[config.mk]
export PLATFORM = ihp-sg13g2
export DESIGN_NAME = branch_resolve_unit
export DESIGN_NICKNAME = d
export VERILOG_FILES = /design/src/rtl/rv32_pkg.sv /design/src/rtl/branch_cond_eval.sv /design/src/rtl/branch_resolve_unit.sv
export SDC_FILE = /design/constraint.sdc
export NUM_CORES = 1
export LEC_CHECK = 0
export BUFFER_PORTS_ARGS = -buffer_cell sg13g2_buf_4
export CORE_UTILIZATION = 35
export CTS_CLUSTER_SIZE = 8
export DETAILED_ROUTE_END_ITERATION = 6
export GPL_TIMING_DRIVEN = 0
export PLACE_DENSITY_LB_ADDON = 0.3
export SYNTH_ARGS = -nofsm -noshare
export SYNTH_HDL_FRONTEND = slang
export SYNTH_SLANG_ARGS = --single-unit
[constraint.sdc]
create_clock -name clk -period 6.08 [get_ports clk]
set_input_delay 1.216 -clock clk [delete_from_list [all_inputs] [get_ports clk]]
set_output_delay 1.216 -clock clk [all_outputs]
set_load 0.05 [all_outputs]
[src/rtl/rv32_pkg.sv]
// Shared RV32 definitions for the EX-stage branch resolution logic:
// funct3 branch encodings, the resolve FSM state type and the base XLEN.
package rv32_pkg;

  localparam int XLEN = 32;

  localparam logic [2:0] F3_BEQ  = 3'b000;
  localparam logic [2:0] F3_BNE  = 3'b001;
  localparam logic [2:0] F3_BLT  = 3'b100;
  localparam logic [2:0] F3_BGE  = 3'b101;
  localparam logic [2:0] F3_BLTU = 3'b110;
  localparam logic [2:0] F3_BGEU = 3'b111;

  typedef enum logic [1:0] {
    ST_IDLE     = 2'd0,
    ST_REDIRECT = 2'd1,
    ST_FLUSH    = 2'd2
  } bru_state_e;

endpackage

[src/rtl/branch_cond_eval.sv]
// Combinational taken/not-taken decision for RV32 control flow, built from
// the comparator flags. Jumps are unconditionally taken.
module branch_cond_eval
  import rv32_pkg::*;
(
  input  logic       is_jal,
  input  logic       is_jalr,
  input  logic [2:0] funct3,
  input  logic       neq,
  input  logic       lt,
  input  logic       ltu,
  output logic       taken,
  output logic       is_cond
);

  assign is_cond = !(is_jal || is_jalr);

  always_comb begin
    taken = 1'b0;
    if (!is_cond) begin
      taken = 1'b1;
    end else begin
      // funct3 010/011 are not branch encodings and resolve not-taken
      case (funct3)
        F3_BEQ:  taken = !neq;
        F3_BNE:  taken = neq;
        F3_BLT:  taken = lt;
        F3_BGE:  taken = !lt;
        F3_BLTU: taken = ltu;
        F3_BGEU: taken = !ltu;
        default: taken = 1'b0;
      endcase
    end
  end

endmodule

[src/rtl/branch_resolve_unit.sv]
// EX-stage branch resolution: taken decision, target generation, a held
// redirect offer to IF, a timed IF/ID flush and wrap-around statistics.
module branch_resolve_unit
  import rv32_pkg::*;
#(
  parameter int XLEN         = rv32_pkg::XLEN,
  parameter int FLUSH_CYCLES = 2,
  parameter int CNT_W        = 32
) (
  input  logic             clk,
  input  logic             rst,
  input  logic             br_valid_i,
  output logic             br_ready_o,
  input  logic             is_jal_i,
  input  logic             is_jalr_i,
  input  logic [2:0]       funct3_i,
  input  logic             neq_i,
  input  logic             b_is_zero_i,
  input  logic             lt_i,
  input  logic             ltu_i,
  input  logic [XLEN-1:0]  pc_i,
  input  logic [XLEN-1:0]  rs1_i,
  input  logic [XLEN-1:0]  imm_i,
  output logic             redirect_valid_o,
  input  logic             redirect_ready_i,
  output logic [XLEN-1:0]  redirect_pc_o,
  output logic [XLEN-1:0]  link_pc_o,
  output logic             flush_o,
  output logic             misalign_o,
  output logic [CNT_W-1:0] br_count_o,
  output logic [CNT_W-1:0] taken_count_o,
  output logic [CNT_W-1:0] zero_cmp_count_o,
  output bru_state_e       dbg_state_o
);

  // Handshakes: a transfer happens on a rising edge where valid and ready are
  // both high. Once raised, redirect_valid_o and redirect_pc_o stay stable
  // until redirect_ready_i; EX must hold br_valid_i and its operands until
  // br_ready_o.

  bru_state_e      state;
  bru_state_e      state_next;
  logic [3:0]      flush_cnt;
  logic            accept;
  logic            taken;
  logic            is_cond;
  logic            aligned;
  logic [XLEN-1:0] jalr_sum;
  logic [XLEN-1:0] target;

  branch_cond_eval u_cond (
    .is_jal  (is_jal_i),
    .is_jalr (is_jalr_i),
    .funct3  (funct3_i),
    .neq     (neq_i),
    .lt      (lt_i),
    .ltu     (ltu_i),
    .taken   (taken),
    .is_cond (is_cond)
  );

  assign accept    = br_valid_i && br_ready_o;
  assign jalr_sum  = rs1_i + imm_i;
  // JALR takes priority over JAL when both flags are set
  assign target    = is_jalr_i ? (jalr_sum & ~XLEN'(1)) : (pc_i + imm_i);
  assign aligned   = (target[1:0] == 2'b00);
  assign link_pc_o = pc_i + XLEN'(4);

  assign dbg_state_o = state;

  // State register
  always_ff @(posedge clk) begin
    if (rst) begin
      state <= ST_IDLE;
    end else begin
      state <= state_next;
    end
  end

  // Next-state logic
  always_comb begin
    state_next = state;
    case (state)
      ST_IDLE: begin
        if (accept && taken && aligned) state_next = ST_REDIRECT;
      end
      ST_REDIRECT: begin
        if (redirect_ready_i) state_next = ST_FLUSH;
      end
      ST_FLUSH: begin
        if (flush_cnt <= 4'd1) state_next = ST_IDLE;
      end
      default: state_next = ST_IDLE;
    endcase
  end

  // Outputs decoded from state
  always_comb begin
    br_ready_o       = 1'b0;
    redirect_valid_o = 1'b0;
    flush_o          = 1'b0;
    case (state)
      ST_IDLE:     br_ready_o       = 1'b1;
      ST_REDIRECT: redirect_valid_o = 1'b1;
      ST_FLUSH:    flush_o          = 1'b1;
      default:     br_ready_o       = 1'b0;
    endcase
  end

  // Redirect target, flush timer and misalign pulse
  always_ff @(posedge clk) begin
    if (rst) begin
      redirect_pc_o <= '0;
      flush_cnt     <= '0;
      misalign_o    <= 1'b0;
    end else begin
      misalign_o <= 1'b0;
      case (state)
        ST_IDLE: begin
          if (accept && taken) begin
            if (aligned) redirect_pc_o <= target;
            else         misalign_o    <= 1'b1;
          end
        end
        ST_REDIRECT: begin
          if (redirect_ready_i) flush_cnt <= 4'(FLUSH_CYCLES);
        end
        ST_FLUSH: begin
          flush_cnt <= flush_cnt - 4'd1;
        end
        default: flush_cnt <= '0;
      endcase
    end
  end

  // Statistics; misaligned jumps still count as taken
  always_ff @(posedge clk) begin
    if (rst) begin
      br_count_o       <= '0;
      taken_count_o    <= '0;
      zero_cmp_count_o <= '0;
    end else if (accept) begin
      br_count_o <= br_count_o + CNT_W'(1);
      if (taken) taken_count_o <= taken_count_o + CNT_W'(1);
      if (is_cond && b_is_zero_i) zero_cmp_count_o <= zero_cmp_count_o + CNT_W'(1);
    end
  end

endmodule

==> After elaboration in Yosys (flattened, before gate mapping) <==
Cells that the tools add are included.
{ "word_totals": {"register_bits": 135, "in_bits": 109, "out_inout_bits": 166, "word_cells": 58} }
{ "classes": {"n_addsub": 7, "n_lt_le_gt_ge": 1, "n_eq_ne": 10, "mux": 13, "bitwise_logic": 2, "n_reduce_logical": 18} }
{ "op_table": {"columns": ["op", "count"], "rows": [
  ["32-bit by 1-bit adder with 32-bit output, second input constant", 3],
  ["32-bit adder", 2],
  ["32-bit by 3-bit adder with 32-bit output, second input constant", 1],
  ["32-bit two-way mux", 1],
  ["3-bit == test, second input constant", 4],
  ["4-bit case mux with 3 select lines", 1],
  ["2-bit two-way mux", 3],
  ["2-bit inequality test, second input constant", 3],
  ["1-bit case mux with 6 select lines", 1],
  ["2-bit case mux with 3 select lines", 1],
  ["2-bit AND reduction", 3],
  ["3-bit AND reduction", 2],
  ["1-bit two-way mux", 5],
  ["4-bit by 1-bit less-or-equal comparator with 1-bit output, second input constant", 1],
  ["1-bit logical AND", 4],
  ["1-bit zero test", 4],
  ["2-bit zero test", 2],
  ["4-bit two-way mux", 1],
  ["4-bit by 1-bit subtractor with 4-bit output, second input constant", 1],
  ["3-bit by 1-bit == test with 1-bit output, second input constant", 1],
  ["3-bit zero test", 1],
  ["3-bit OR reduction", 1],
  ["2-bit by 1-bit == test with 1-bit output, second input constant", 1],
  ["2-bit == test, second input constant", 1],
  ["other kinds (2)", 3]
]} }

==> Longest topological paths before layout <==
Gate-level depths: netlist (run 1).
{ "logic_depth": {"ltp_word": 7, "mapped_depth": 15, "mapped_depth_nobuf": 12} }

==> Cells and area by module <==
From an unflattened synthesis (run 1), not the netlist that was laid out.
{ "hier_totals": {"hier_cells": 1349, "area_unflattened_um2": 18464.5} }
{ "by_module_without_submodules": {"columns": ["module", "instances", "cells_per_inst", "area_each_um2", "seq_area_each_um2"], "rows": [
  ["branch_resolve_unit", 1, 1339, 18366.6, 6613.5],
  ["branch_cond_eval", 1, 10, 98.0, 0.0]
]} }

==> Worst setup path before layout (run 1) <==
Ideal clock, no wire load.
{ "synth_path": {"path_type": "input to output", "start": "in pc_i[5]", "end": "out link_pc_o[31]", "t_arrival_ns": 3.249, "required_time_ns": 4.864, "setup_slack_ns": 1.615, "stages": 14, "n_path_buf": 2, "cell_sequence": "buf_2 > and4_1 > buf_2 > and4_1 > nand3_1 > nor2_2 > nand3_1 > nor4_2 > and2_1 > and2_1 > nand3_1 > nor2_2 > nand3_1 > xnor2_1"} }
{ "synth_between": {"elab_chain_len": 1} }
{ "synth_rtl": {"columns": ["item", "line_no", "text"], "rows": [
  ["start: declaration", "branch_resolve_unit.sv:21", "input logic [XLEN-1:0] pc_i,"],
  ["32-bit by 3-bit adder with 32-bit output", "branch_resolve_unit.sv:67", "assign link_pc_o = pc_i + XLEN'(4);"],
  ["end: declaration", "branch_resolve_unit.sv:27", "output logic [XLEN-1:0] link_pc_o,"]
]} }
No other way between the ends.

==> Final worst setup path (run 1) <==
{ "layout_path": {"start": "in pc_i[4]", "end": "out link_pc_o[31]"} }
The elaborated chain is that of the path after synthesis.

==> impl_metrics.py, run 1 <==
metrics = {
    "clocking": {
        "clk_path_buf_depth": 3,
        "clock-sinks": 135,
        "cts_buffers": 49,
        "cts.clk_slew.worst_paths_ps": 20,
        "htreeDepth": 5,
        "clkLatencyLatePin_ps": 370,
        "cts_tree": "done",
        "ctsHoldBuffers": 0,
        "cts_resized": 0,
        "cts-root-buf": "buf_8",
        "post_cts.repair.setup_buffers": 0,
    },
    "drt": {
        "firstDrtPassIters": 5,
        "antenna_left": 0,
        "viasPerCell": 5.65,
        "wire_per_inst_um": 26.8,
        "drc_errors": 0,
        "drtIter0Drc": 496,
        "totalWireLength_mm": 48.2,
        "vias": 10200,
    },
    "placed_design": {
        "gp_congestion": 0.564,
        "place_ws_ps": 1280,
        "hpwlAfterDp_mm": 39.9,
        "dp_cells": 1741,
        "io_buffer_count": 213,
    },
    "yosys": {
        "synth_cells": 1353,
        "ys_seq_elements": 135,
        "synth-compound-area-share": 0.119,
        "synth_seq_area_share": 0.356,
        "synth_cell_type_count": 33,
        "synthMuxAreaShare": 0.0107,
        "synth_area_sq_um": 18600,
        "ys_warn_count": 1,
        "ys.flop_type": "dfrbpq_1",
        "syn_avg_cell_area_sq_um": 13.7,
        "synthDominantCellAreaShare": 0.356,
        "synth-xor-area-share": 0.161,
        "yosysMostFrequentCell": "nor2_1",
        "synth_largest_area_cell": "dfrbpq_1",
        "ys_top_cells_by_area": "dfrbpq_1, xnor2_1, nor2_1",
        "synth_common_cells": "nor2_1, xnor2_1, dfrbpq_1, nand2_1, buf_1",
        "yosys.area_share.simple": 0.286,
        "synth_comb_area_leader": "simple AND/OR/NAND/NOR gates",
    },
    "critical_path": {
        "r2r-start": "dbg_state_o[1]",
        "cp.arrival_ps": 3520,
        "cp-endpoint": "link_pc_o[31]",
        "cpPeakStageDelay_ps": 260,
        "rr_worst_depth": 16,
        "crit_start": "pc_i[4]",
        "cp-start-kind": "primary input",
        "crit_slowest_cell": "nor4_2",
        "reg2reg_to": "zero_cmp_count_o[31]",
        "critPathCaptureType": "output port",
        "cp_common_cell": "nand3_1",
        "path_class": "in2out",
        "cp.required_ps": 4860,
        "ff2ff_setup_slack_ps": 3240,
        "cp_cell_sequence": "buf_2 -> and4_1 -> buf_2 -> and4_1 -> nand3_1 -> nor2_2 -> nand3_1 -> nor4_2 -> and2_1 -> and2_1 -> nand3_1 -> nor2_2 -> nand3_1 -> xnor2_1 -> buf_4",
        "path_max_fanout": 7,
    },
    "sta": {
        "finalClockSkew_ps": 10.6,
        "setup_ws_ps": 1340,
        "timing_hold_violations_final": 0,
        "relSlewSlack": 0.826,
        "fmax_mhz": 211,
        "period_share": 0.779,
        "layout_min_cycle_time_ps": 4740,
        "worst_pin_slew_ps": 436,
        "drv_fanout": 1,
        "drv_slew": 0,
        "setup_tns_ps": 0,
        "rsz0062_at_grt": "no",
        "setup_viol": 0,
    },
    "global_routing": {
        "grt_use_total": 0.0884,
        "grt_pass1_wl_mm": 72.0,
        "grt_max_degree": 17,
        "grt_pass1_vias": 10300,
        "antenna_found_initial": 0,
        "grt_overflow": 0,
    },
    "floorplanning": {
        "die_area_sq_um": 70400,
        "die_x_um": 265,
        "row_count": 60,
        "nWellTaps": 0,
        "die_height_um": 265,
        "start_util": 0.356,
        "core_area_sq_um": 52100,
        "ios": 275,
    },
    "cells_and_area": {
        "multi_input_area_sq_um": 10700,
        "seqCellArea_sq_um": 6610,
        "fill_cells": 3161,
        "syn_to_final_growth_pct": 31.8,
        "stdcell_count": 1797,
        "fin_nets": 1901,
        "drive_gt1_frac": 0.159,
        "antennaDiodeCount": 0,
    },
    "power": {
        "ir_drop_uv": 2230,
        "leakage_nw": 1870,
        "power.density_nw_per_um2": 114,
    },
    "run_status": {
        "status": "finished with violations",
        "violations": "fanout limit",
    },
    "hold_path": {
        "hold_path.class": "reg2reg",
    },
    "flow_run": {
        "maxCapViolCount": 0,
    },
}
per-stage QoR:
| stage | area (sq um) | total power [mW] | hold slack (ps) | utilization |
|---|---|---|---|---|
| final | 24500 | 2.80 | 276 | 0.469 |
| after floorplan | 19500 | 1.54 | 295 | - |
| after detailed placement | 22900 | 1.69 | 275 | 0.440 |
| after global placement | 22600 | 1.67 | 276 | 0.434 |
| after CTS | 24500 | 2.81 | 283 | 0.469 |
| after global routing | 24500 | 2.90 | 298 | 0.469 |
cells by family after synthesis:
kind of cell,Yosys count
compound gates,215
xor+xnor,206
buf+inv,173
flops,135
mux,11
other cells,1
simple gates,612
cells in the final DEF (no fill, tap or decap):
master,n
nor4_1,9
nand3b_1,11
nand3_1,60
xnor2_1,140
and3_1,15
and4_1,17
nor4_2,2
o21ai_1,78
buf_8,34
nor2_1,187
nor2b_1,15
and2_1,51
nor3_2,2
inv_1,64
a22oi_1,12
nor3_1,37
or2_1,28
or4_1,4
mux2_1,11
nand2b_1,11
nor2_2,7
xor2_1,66
a21o_1,26
buf_16,17
dfrbpq_1,135
or3_1,4
nand4_1,25
a221oi_1,28
tiehi,135
a21oi_1,71
buf_2,10
nand2_1,127
buf_4,213
buf_1,145
flip-flops by register name, summed over array words and instances, names as in the netlist:
| name | count |
|---|---|
| br_count_o | 32 |
| dbg_state_o | 2 |
| flush_cnt | 4 |
| misalign_o | 1 |
| redirect_pc_o | 32 |
| taken_count_o | 32 |
| zero_cmp_count_o | 32 |
how the worst min path moves through the flow:
stage	to	from	cells after the start	slack, ps
2_1_floorplan	flush_cnt[3]	flush_cnt[3]	2	300
4_1_cts	redirect_pc_o[1]	redirect_pc_o[1]	1	280
6_report	redirect_pc_o[1]	redirect_pc_o[1]	1	280
3_3_place_gp	redirect_pc_o[0]	redirect_pc_o[0]	1	280
3_5_place_dp	redirect_pc_o[1]	redirect_pc_o[1]	1	270
5_1_grt	redirect_pc_o[1]	redirect_pc_o[1]	1	300
worst max-delay path: cells and delay by family:
kind,cells,cell delay [ps]
xor+xnor,1,100
buf+inv,3,350
simple gates,11,1830
power breakdown:
part | total, mW | switching (mW) | internal [mW]
Combinational | 0.432 | 0.267 | 0.165
Sequential | 1.25 | 0.0126 | 1.23
Clock | 1.12 | 0.332 | 0.782
per-layer routing:
layer / wire [um] / track usage
Metal2: 24900 / 0.215
Metal3: 21900 / 0.144
Metal4: 1400 / 0.00183
Metal5: 0 / 0
area by class of cell:
class	count	share of cell area
Buffer	116	0.0374
Clock buffer	49	0.0614
Clock inverter	7	0.00156
Inverter	57	0.0127
Multi-Input combinational cell	1044	0.438
Sequential cell	135	0.270
Tie cell	135	0.0400
Timing Repair Buffer	254	0.138
Note: power is estimated with default switching activity, not from simulation.
==> inputs of run 2 (changes only) <==
Clock period 6.08 ns to 3.85 ns, I/O delays scaled along.
==> run 2 against run 1 <==
Compared with the run above: clock power rose by 57%; clock skew barely moved; die area did not move; combinational power rose by 58%; utilization rose by 0.13 points; the run still ends with fanout limit unresolved; highest routed layer unchanged.
==> impl_metrics.py, run 2 (synthesis results as in run 1) <==
metrics = {
    "sta": {
        "worst_pin_slew_ps": 437,
        "drv_slew": 0,
        "relSlewSlack": 0.826,
        "timing_hold_violations_final": 0,
        "finalClockSkew_ps": 10.6,
        "drv_fanout": 1,
        "fmax_mhz": 273,
        "period_share": 0.950,
        "setup_viol": 0,
        "layout_min_cycle_time_ps": 3660,
    },
    "power": {
        "pwr-share-clk": 0.399,
        "power.density_nw_per_um2": 180,
        "switchingPower_mw": 0.965,
        "power_frac_comb": 0.155,
        "ir_drop_uv": 3520,
        "switching_share": 0.219,
        "power_mw": 4.41,
        "p_int_mw": 3.45,
        "leakage_nw": 1870,
        "seqPwrFrac": 0.446,
    },
    "critical_path": {
        "cp.arrival_ps": 2890,
        "crit_start": "pc_i[4]",
        "cp-start-kind": "primary input",
        "cp.required_ps": 3080,
        "path_class": "in2out",
        "r2r-start": "dbg_state_o[1]",
        "critPathCaptureType": "output port",
        "path_max_fanout": 7,
    },
    "drt": {
        "antenna_left": 0,
        "totalWireLength_mm": 48.2,
        "drc_errors": 0,
        "vias": 10100,
        "viasPerCell": 5.62,
        "firstDrtPassIters": 5,
        "drtIter0Drc": 493,
        "wire_per_inst_um": 26.7,
    },
    "global_routing": {
        "use_metal4": 0.00183,
        "grt_use_total": 0.0884,
        "grt_pass1_vias": 10300,
        "grt_max_degree": 17,
        "grt_overflow": 0,
        "antenna_found_initial": 0,
        "metal3_usage": 0.144,
        "grt_pass1_wl_mm": 72.0,
        "grt.busiest_layer": "Metal2",
        "grtUsagemetal2": 0.215,
    },
    "floorplanning": {
        "start_util": 0.356,
        "die_area_sq_um": 70400,
        "die_x_um": 265,
        "die_height_um": 265,
        "row_count": 60,
        "ios": 275,
        "nWellTaps": 0,
        "core_area_sq_um": 52100,
    },
    "clocking": {
        "clkLatencyLatePin_ps": 370,
        "cts_tree": "done",
        "htreeDepth": 5,
        "clk_path_buf_depth": 3,
        "cts.clk_slew.worst_paths_ps": 20,
        "clock-sinks": 135,
        "cts-root-buf": "buf_8",
        "cts_buffers": 49,
        "ctsHoldBuffers": 0,
    },
    "hold_path": {
        "worstHoldStart": "redirect_pc_o[1]",
        "hold_path.class": "reg2reg",
    },
    "placed_design": {
        "io_buffer_count": 213,
        "dp_cells": 1741,
        "gp_congestion": 0.564,
        "hpwlAfterDp_mm": 39.9,
    },
    "cells_and_area": {
        "syn_to_final_growth_pct": 32.1,
        "layout_common_cells": "buf_4, nor2_1, buf_1, xnor2_1",
        "drive_gt1_frac": 0.161,
        "layout_commonest_cell": "buf_4",
        "stdcell_count": 1804,
        "antennaDiodeCount": 0,
        "fin_nets": 1908,
    },
    "run_status": {
        "violations": "fanout limit",
        "status": "finished with violations",
    },
    "flow_run": {
        "maxCapViolCount": 0,
    },
}
[run 2: changes by cell type in the layout (fill, tap and decap cells not counted), sizes merged]
cell  change
buf       +7
[run 2: timing repair]
item / in CTS / in global routing
setup buffers: 1 / 6
setup endpoints to repair: 2 / 3
pin swaps: 1 / 4
gates resized for setup: 0 / 3
[run 2: power by group through the flow]
stage	Combinational [mW]	Clock, mW	Sequential (mW)
6_report	0.682	1.76	1.97
5_1_grt	0.748	1.85	1.97
4_1_cts	0.683	1.78	1.97
3_5_place_dp	0.680	0	1.98
3_3_place_gp	0.657	0	1.98
2_1_floorplan	0.398	0	2.03
[run 2: path summary, 6_finish.rpt]
kind	slack (ps)	to	cells after the start
worst max-delay path	190	link_pc_o[30]	17
worst min-delay path	280	redirect_pc_o[1]	1
worst max register to register	1010	zero_cmp_count_o[31]	16
worst min register to register	280	redirect_pc_o[1]	1
[run 2: critical path, stage by stage]
cell and delay [ps]:
buf_2 100, and4_1 180, buf_2 100, and4_2 220, nand3_1 130, nor2_2 110, nand3_1 110, buf_4 100
nor4_2 170, and2_2 160, and2_2 120, nand3_1 120, nor2_2 90, buf_2 90, nand2_1 60, xnor2_1 90
buf_4 140
[run 2: final cells by class]
cell class / instances / area (sq um)
fillers: 3157 / 27600
multi-input cells: 1044 / 10700
flip-flops and latches: 135 / 6610
repair buffers: 261 / 3450
clock buffers: 49 / 1500
tie cells: 135 / 980
plain buffers: 116 / 914
inverters: 57 / 310
clock inverters: 7 / 38.1
[run 2: stage by stage]
stage          utilization  instance area (sq um)  worst slack (ps)  hold WS [ps]  setup TNS (ps)
6_report             0.471                  24500               193           276               0
5_1_grt              0.471                  24500             -3.77           298           -3.77
4_1_cts              0.470                  24500              6.96           283               0
3_5_place_dp         0.440                  22900             -54.1           275           -54.1
3_3_place_gp         0.434                  22600             -39.6           276           -39.6
2_1_floorplan            -                  19500               277           295               0
[run 2: metal layers]
layer,part of all wire,routed length (um)
Metal2,0.52,25200
Metal5,0,0
Metal4,0.024,1150
Metal3,0.45,21800
==> inputs of run 3 (changes only) <==
Settings changed: CORE_ASPECT_RATIO from default to 1.4.
==> run 3 against run 2 <==
Compared with the run above: the run still ends with fanout limit unresolved; sequential power barely moved; setup slack got worse by 9.0 ps; die area rose by 0.33%; critical path depth fell by 2; routed wire length rose by 0.72%; critical path type unchanged; highest routed layer unchanged.
==> impl_metrics.py, run 3 (synthesis results as in run 1) <==
metrics = {
    "flow_run": {
        "maxCapViolCount": 0,
    },
    "sta": {
        "relSlewSlack": 0.824,
        "timing_hold_violations_final": 0,
        "period_share": 0.952,
        "worst_pin_slew_ps": 442,
        "drv_slew": 0,
        "drv_fanout": 1,
        "finalClockSkew_ps": 7.69,
        "setup_ws_ps": 184,
        "layout_min_cycle_time_ps": 3670,
        "rsz0062_at_grt": "no",
        "setup_tns_ps": 0,
        "fmax_mhz": 273,
        "setup_viol": 0,
    },
    "drt": {
        "wl_metal3_mm": 19.7,
        "antenna_left": 0,
        "wl_metal4_mm": 1.71,
        "drc_errors": 0,
        "totalWireLength_mm": 48.6,
        "wl_metal2_mm": 27.1,
        "wire_per_inst_um": 26.9,
        "firstDrtPassIters": 5,
        "drtIter0Drc": 552,
        "viasPerCell": 5.58,
        "vias": 10100,
    },
    "global_routing": {
        "antenna_found_initial": 0,
        "grt_pass1_wl_mm": 72.9,
        "grt_overflow": 0,
        "grt_use_total": 0.0900,
        "grt_pass1_vias": 10200,
        "grt_max_degree": 17,
    },
    "floorplanning": {
        "core_area_sq_um": 52200,
        "nWellTaps": 0,
        "row_count": 71,
        "start_util": 0.356,
        "die_x_um": 230,
        "die_height_um": 308,
        "die_area_sq_um": 70600,
        "ios": 275,
    },
    "clocking": {
        "ctsHoldBuffers": 0,
        "cts-root-buf": "buf_8",
        "clock-sinks": 135,
        "cts.clk_slew.worst_paths_ps": 20,
        "clk_path_buf_depth": 3,
        "htreeDepth": 5,
        "cts_buffers": 49,
        "cts_tree": "done",
        "clkLatencyLatePin_ps": 370,
    },
    "cells_and_area": {
        "stdcell_count": 1803,
        "syn_to_final_growth_pct": 32.3,
        "antennaDiodeCount": 0,
        "multi_input_area_sq_um": 10700,
        "seqCellArea_sq_um": 6610,
        "drive_gt1_frac": 0.161,
        "layout_commonest_cell": "buf_4",
        "stdcell_area_sq_um": 24600,
        "fin_nets": 1907,
        "layout_common_cells": "buf_4, nor2_1, buf_1, xnor2_1",
        "fill_cells": 3174,
    },
    "critical_path": {
        "crit_start": "pc_i[5]",
        "r2r-start": "dbg_state_o[1]",
        "cp-start-kind": "primary input",
        "ff2ff_setup_slack_ps": 1070,
        "cp.arrival_ps": 2900,
        "critPathCaptureType": "output port",
        "cp.required_ps": 3080,
        "cpPeakStageDelay_ps": 230,
        "cp_cell_sequence": "buf_4 -> and4_2 -> and4_2 -> nand3_1 -> nor2_2 -> nand3_1 -> buf_4 -> nor4_2 -> and2_2 -> and2_2 -> nand3_1 -> nor2_2 -> nand3_1 -> xnor2_1 -> buf_8",
        "crit_slowest_cell": "and4_2",
        "cp_common_cell": "nand3_1",
        "path_max_fanout": 7,
        "path_class": "in2out",
    },
    "placed_design": {
        "place_ws_ps": -73.5,
        "hpwlAfterDp_mm": 40.7,
        "placedInstanceArea_sq_um": 22900,
        "io_buffer_count": 213,
        "gp_congestion": 0.545,
        "dp_cells": 1741,
    },
    "power": {
        "switching_share": 0.218,
        "power_frac_comb": 0.155,
        "power.density_nw_per_um2": 179,
        "leakage_nw": 1860,
        "ir_drop_uv": 3980,
        "p_int_mw": 3.45,
        "pwr-share-clk": 0.399,
        "seqPwrFrac": 0.446,
        "switchingPower_mw": 0.960,
    },
    "run_status": {
        "status": "finished with violations",
        "violations": "fanout limit",
    },
    "hold_path": {
        "worstHoldStart": "redirect_pc_o[0]",
        "hold_path.class": "reg2reg",
    },
}
## run 3: layout make-up
class,count,share of cell area
Buffer,115,0.0377
Clock buffer,49,0.0612
Clock inverter,7,0.00155
Inverter,57,0.0126
Multi-Input combinational cell,1044,0.437
Sequential cell,135,0.269
Tie cell,135,0.0399
Timing Repair Buffer,261,0.141
## run 3: per-layer routing
| layer | GRT usage | vias to the layer above | part of all wire |
|---|---|---|---|
| Metal1 | - | 5364 | - |
| Metal4 | 0.00370 | 0 | 0.035 |
| Metal3 | 0.130 | 204 | 0.41 |
| Metal5 | 0 | - | 0 |
| Metal2 | 0.237 | 4484 | 0.56 |
## run 3: repair_timing
item | in CTS | in global routing
pin swaps | 2 | 5
setup buffers | 1 | 6
resized for setup | 0 | 10
endpoints found under the setup margin | 2 | 3
## run 3: critical path, delay by kind of cell
family,cells,cell delay [ps]
buffers and inverters,3,310
and+or+nand+nor,11,1690
xor gates and xnor gates,1,130
## run 3: path summary, 6_finish.rpt
path / end / depth (start not counted)
min reg2reg: redirect_pc_o[0] / 1
max reg2reg: zero_cmp_count_o[31] / 16
max: link_pc_o[31] / 15
min: redirect_pc_o[0] / 1
## run 3: through the flow
step / power (mW) / utilization / hold slack (ps)
floorplan: 2.43 / - / 295
global placement: 2.64 / 0.434 / 268
detailed placement: 2.67 / 0.440 / 269
CTS: 4.44 / 0.469 / 276
global route: 4.58 / 0.471 / 295
finish: 4.41 / 0.471 / 272
## run 3: power by group through the flow
stage	clock network, mW	logic [mW]	registers (mW)
after floorplan	0	0.398	2.03
after global placement	0	0.660	1.98
after detailed placement	0	0.683	1.98
after CTS	1.79	0.686	1.97
after global routing	1.86	0.753	1.97
final	1.76	0.684	1.97
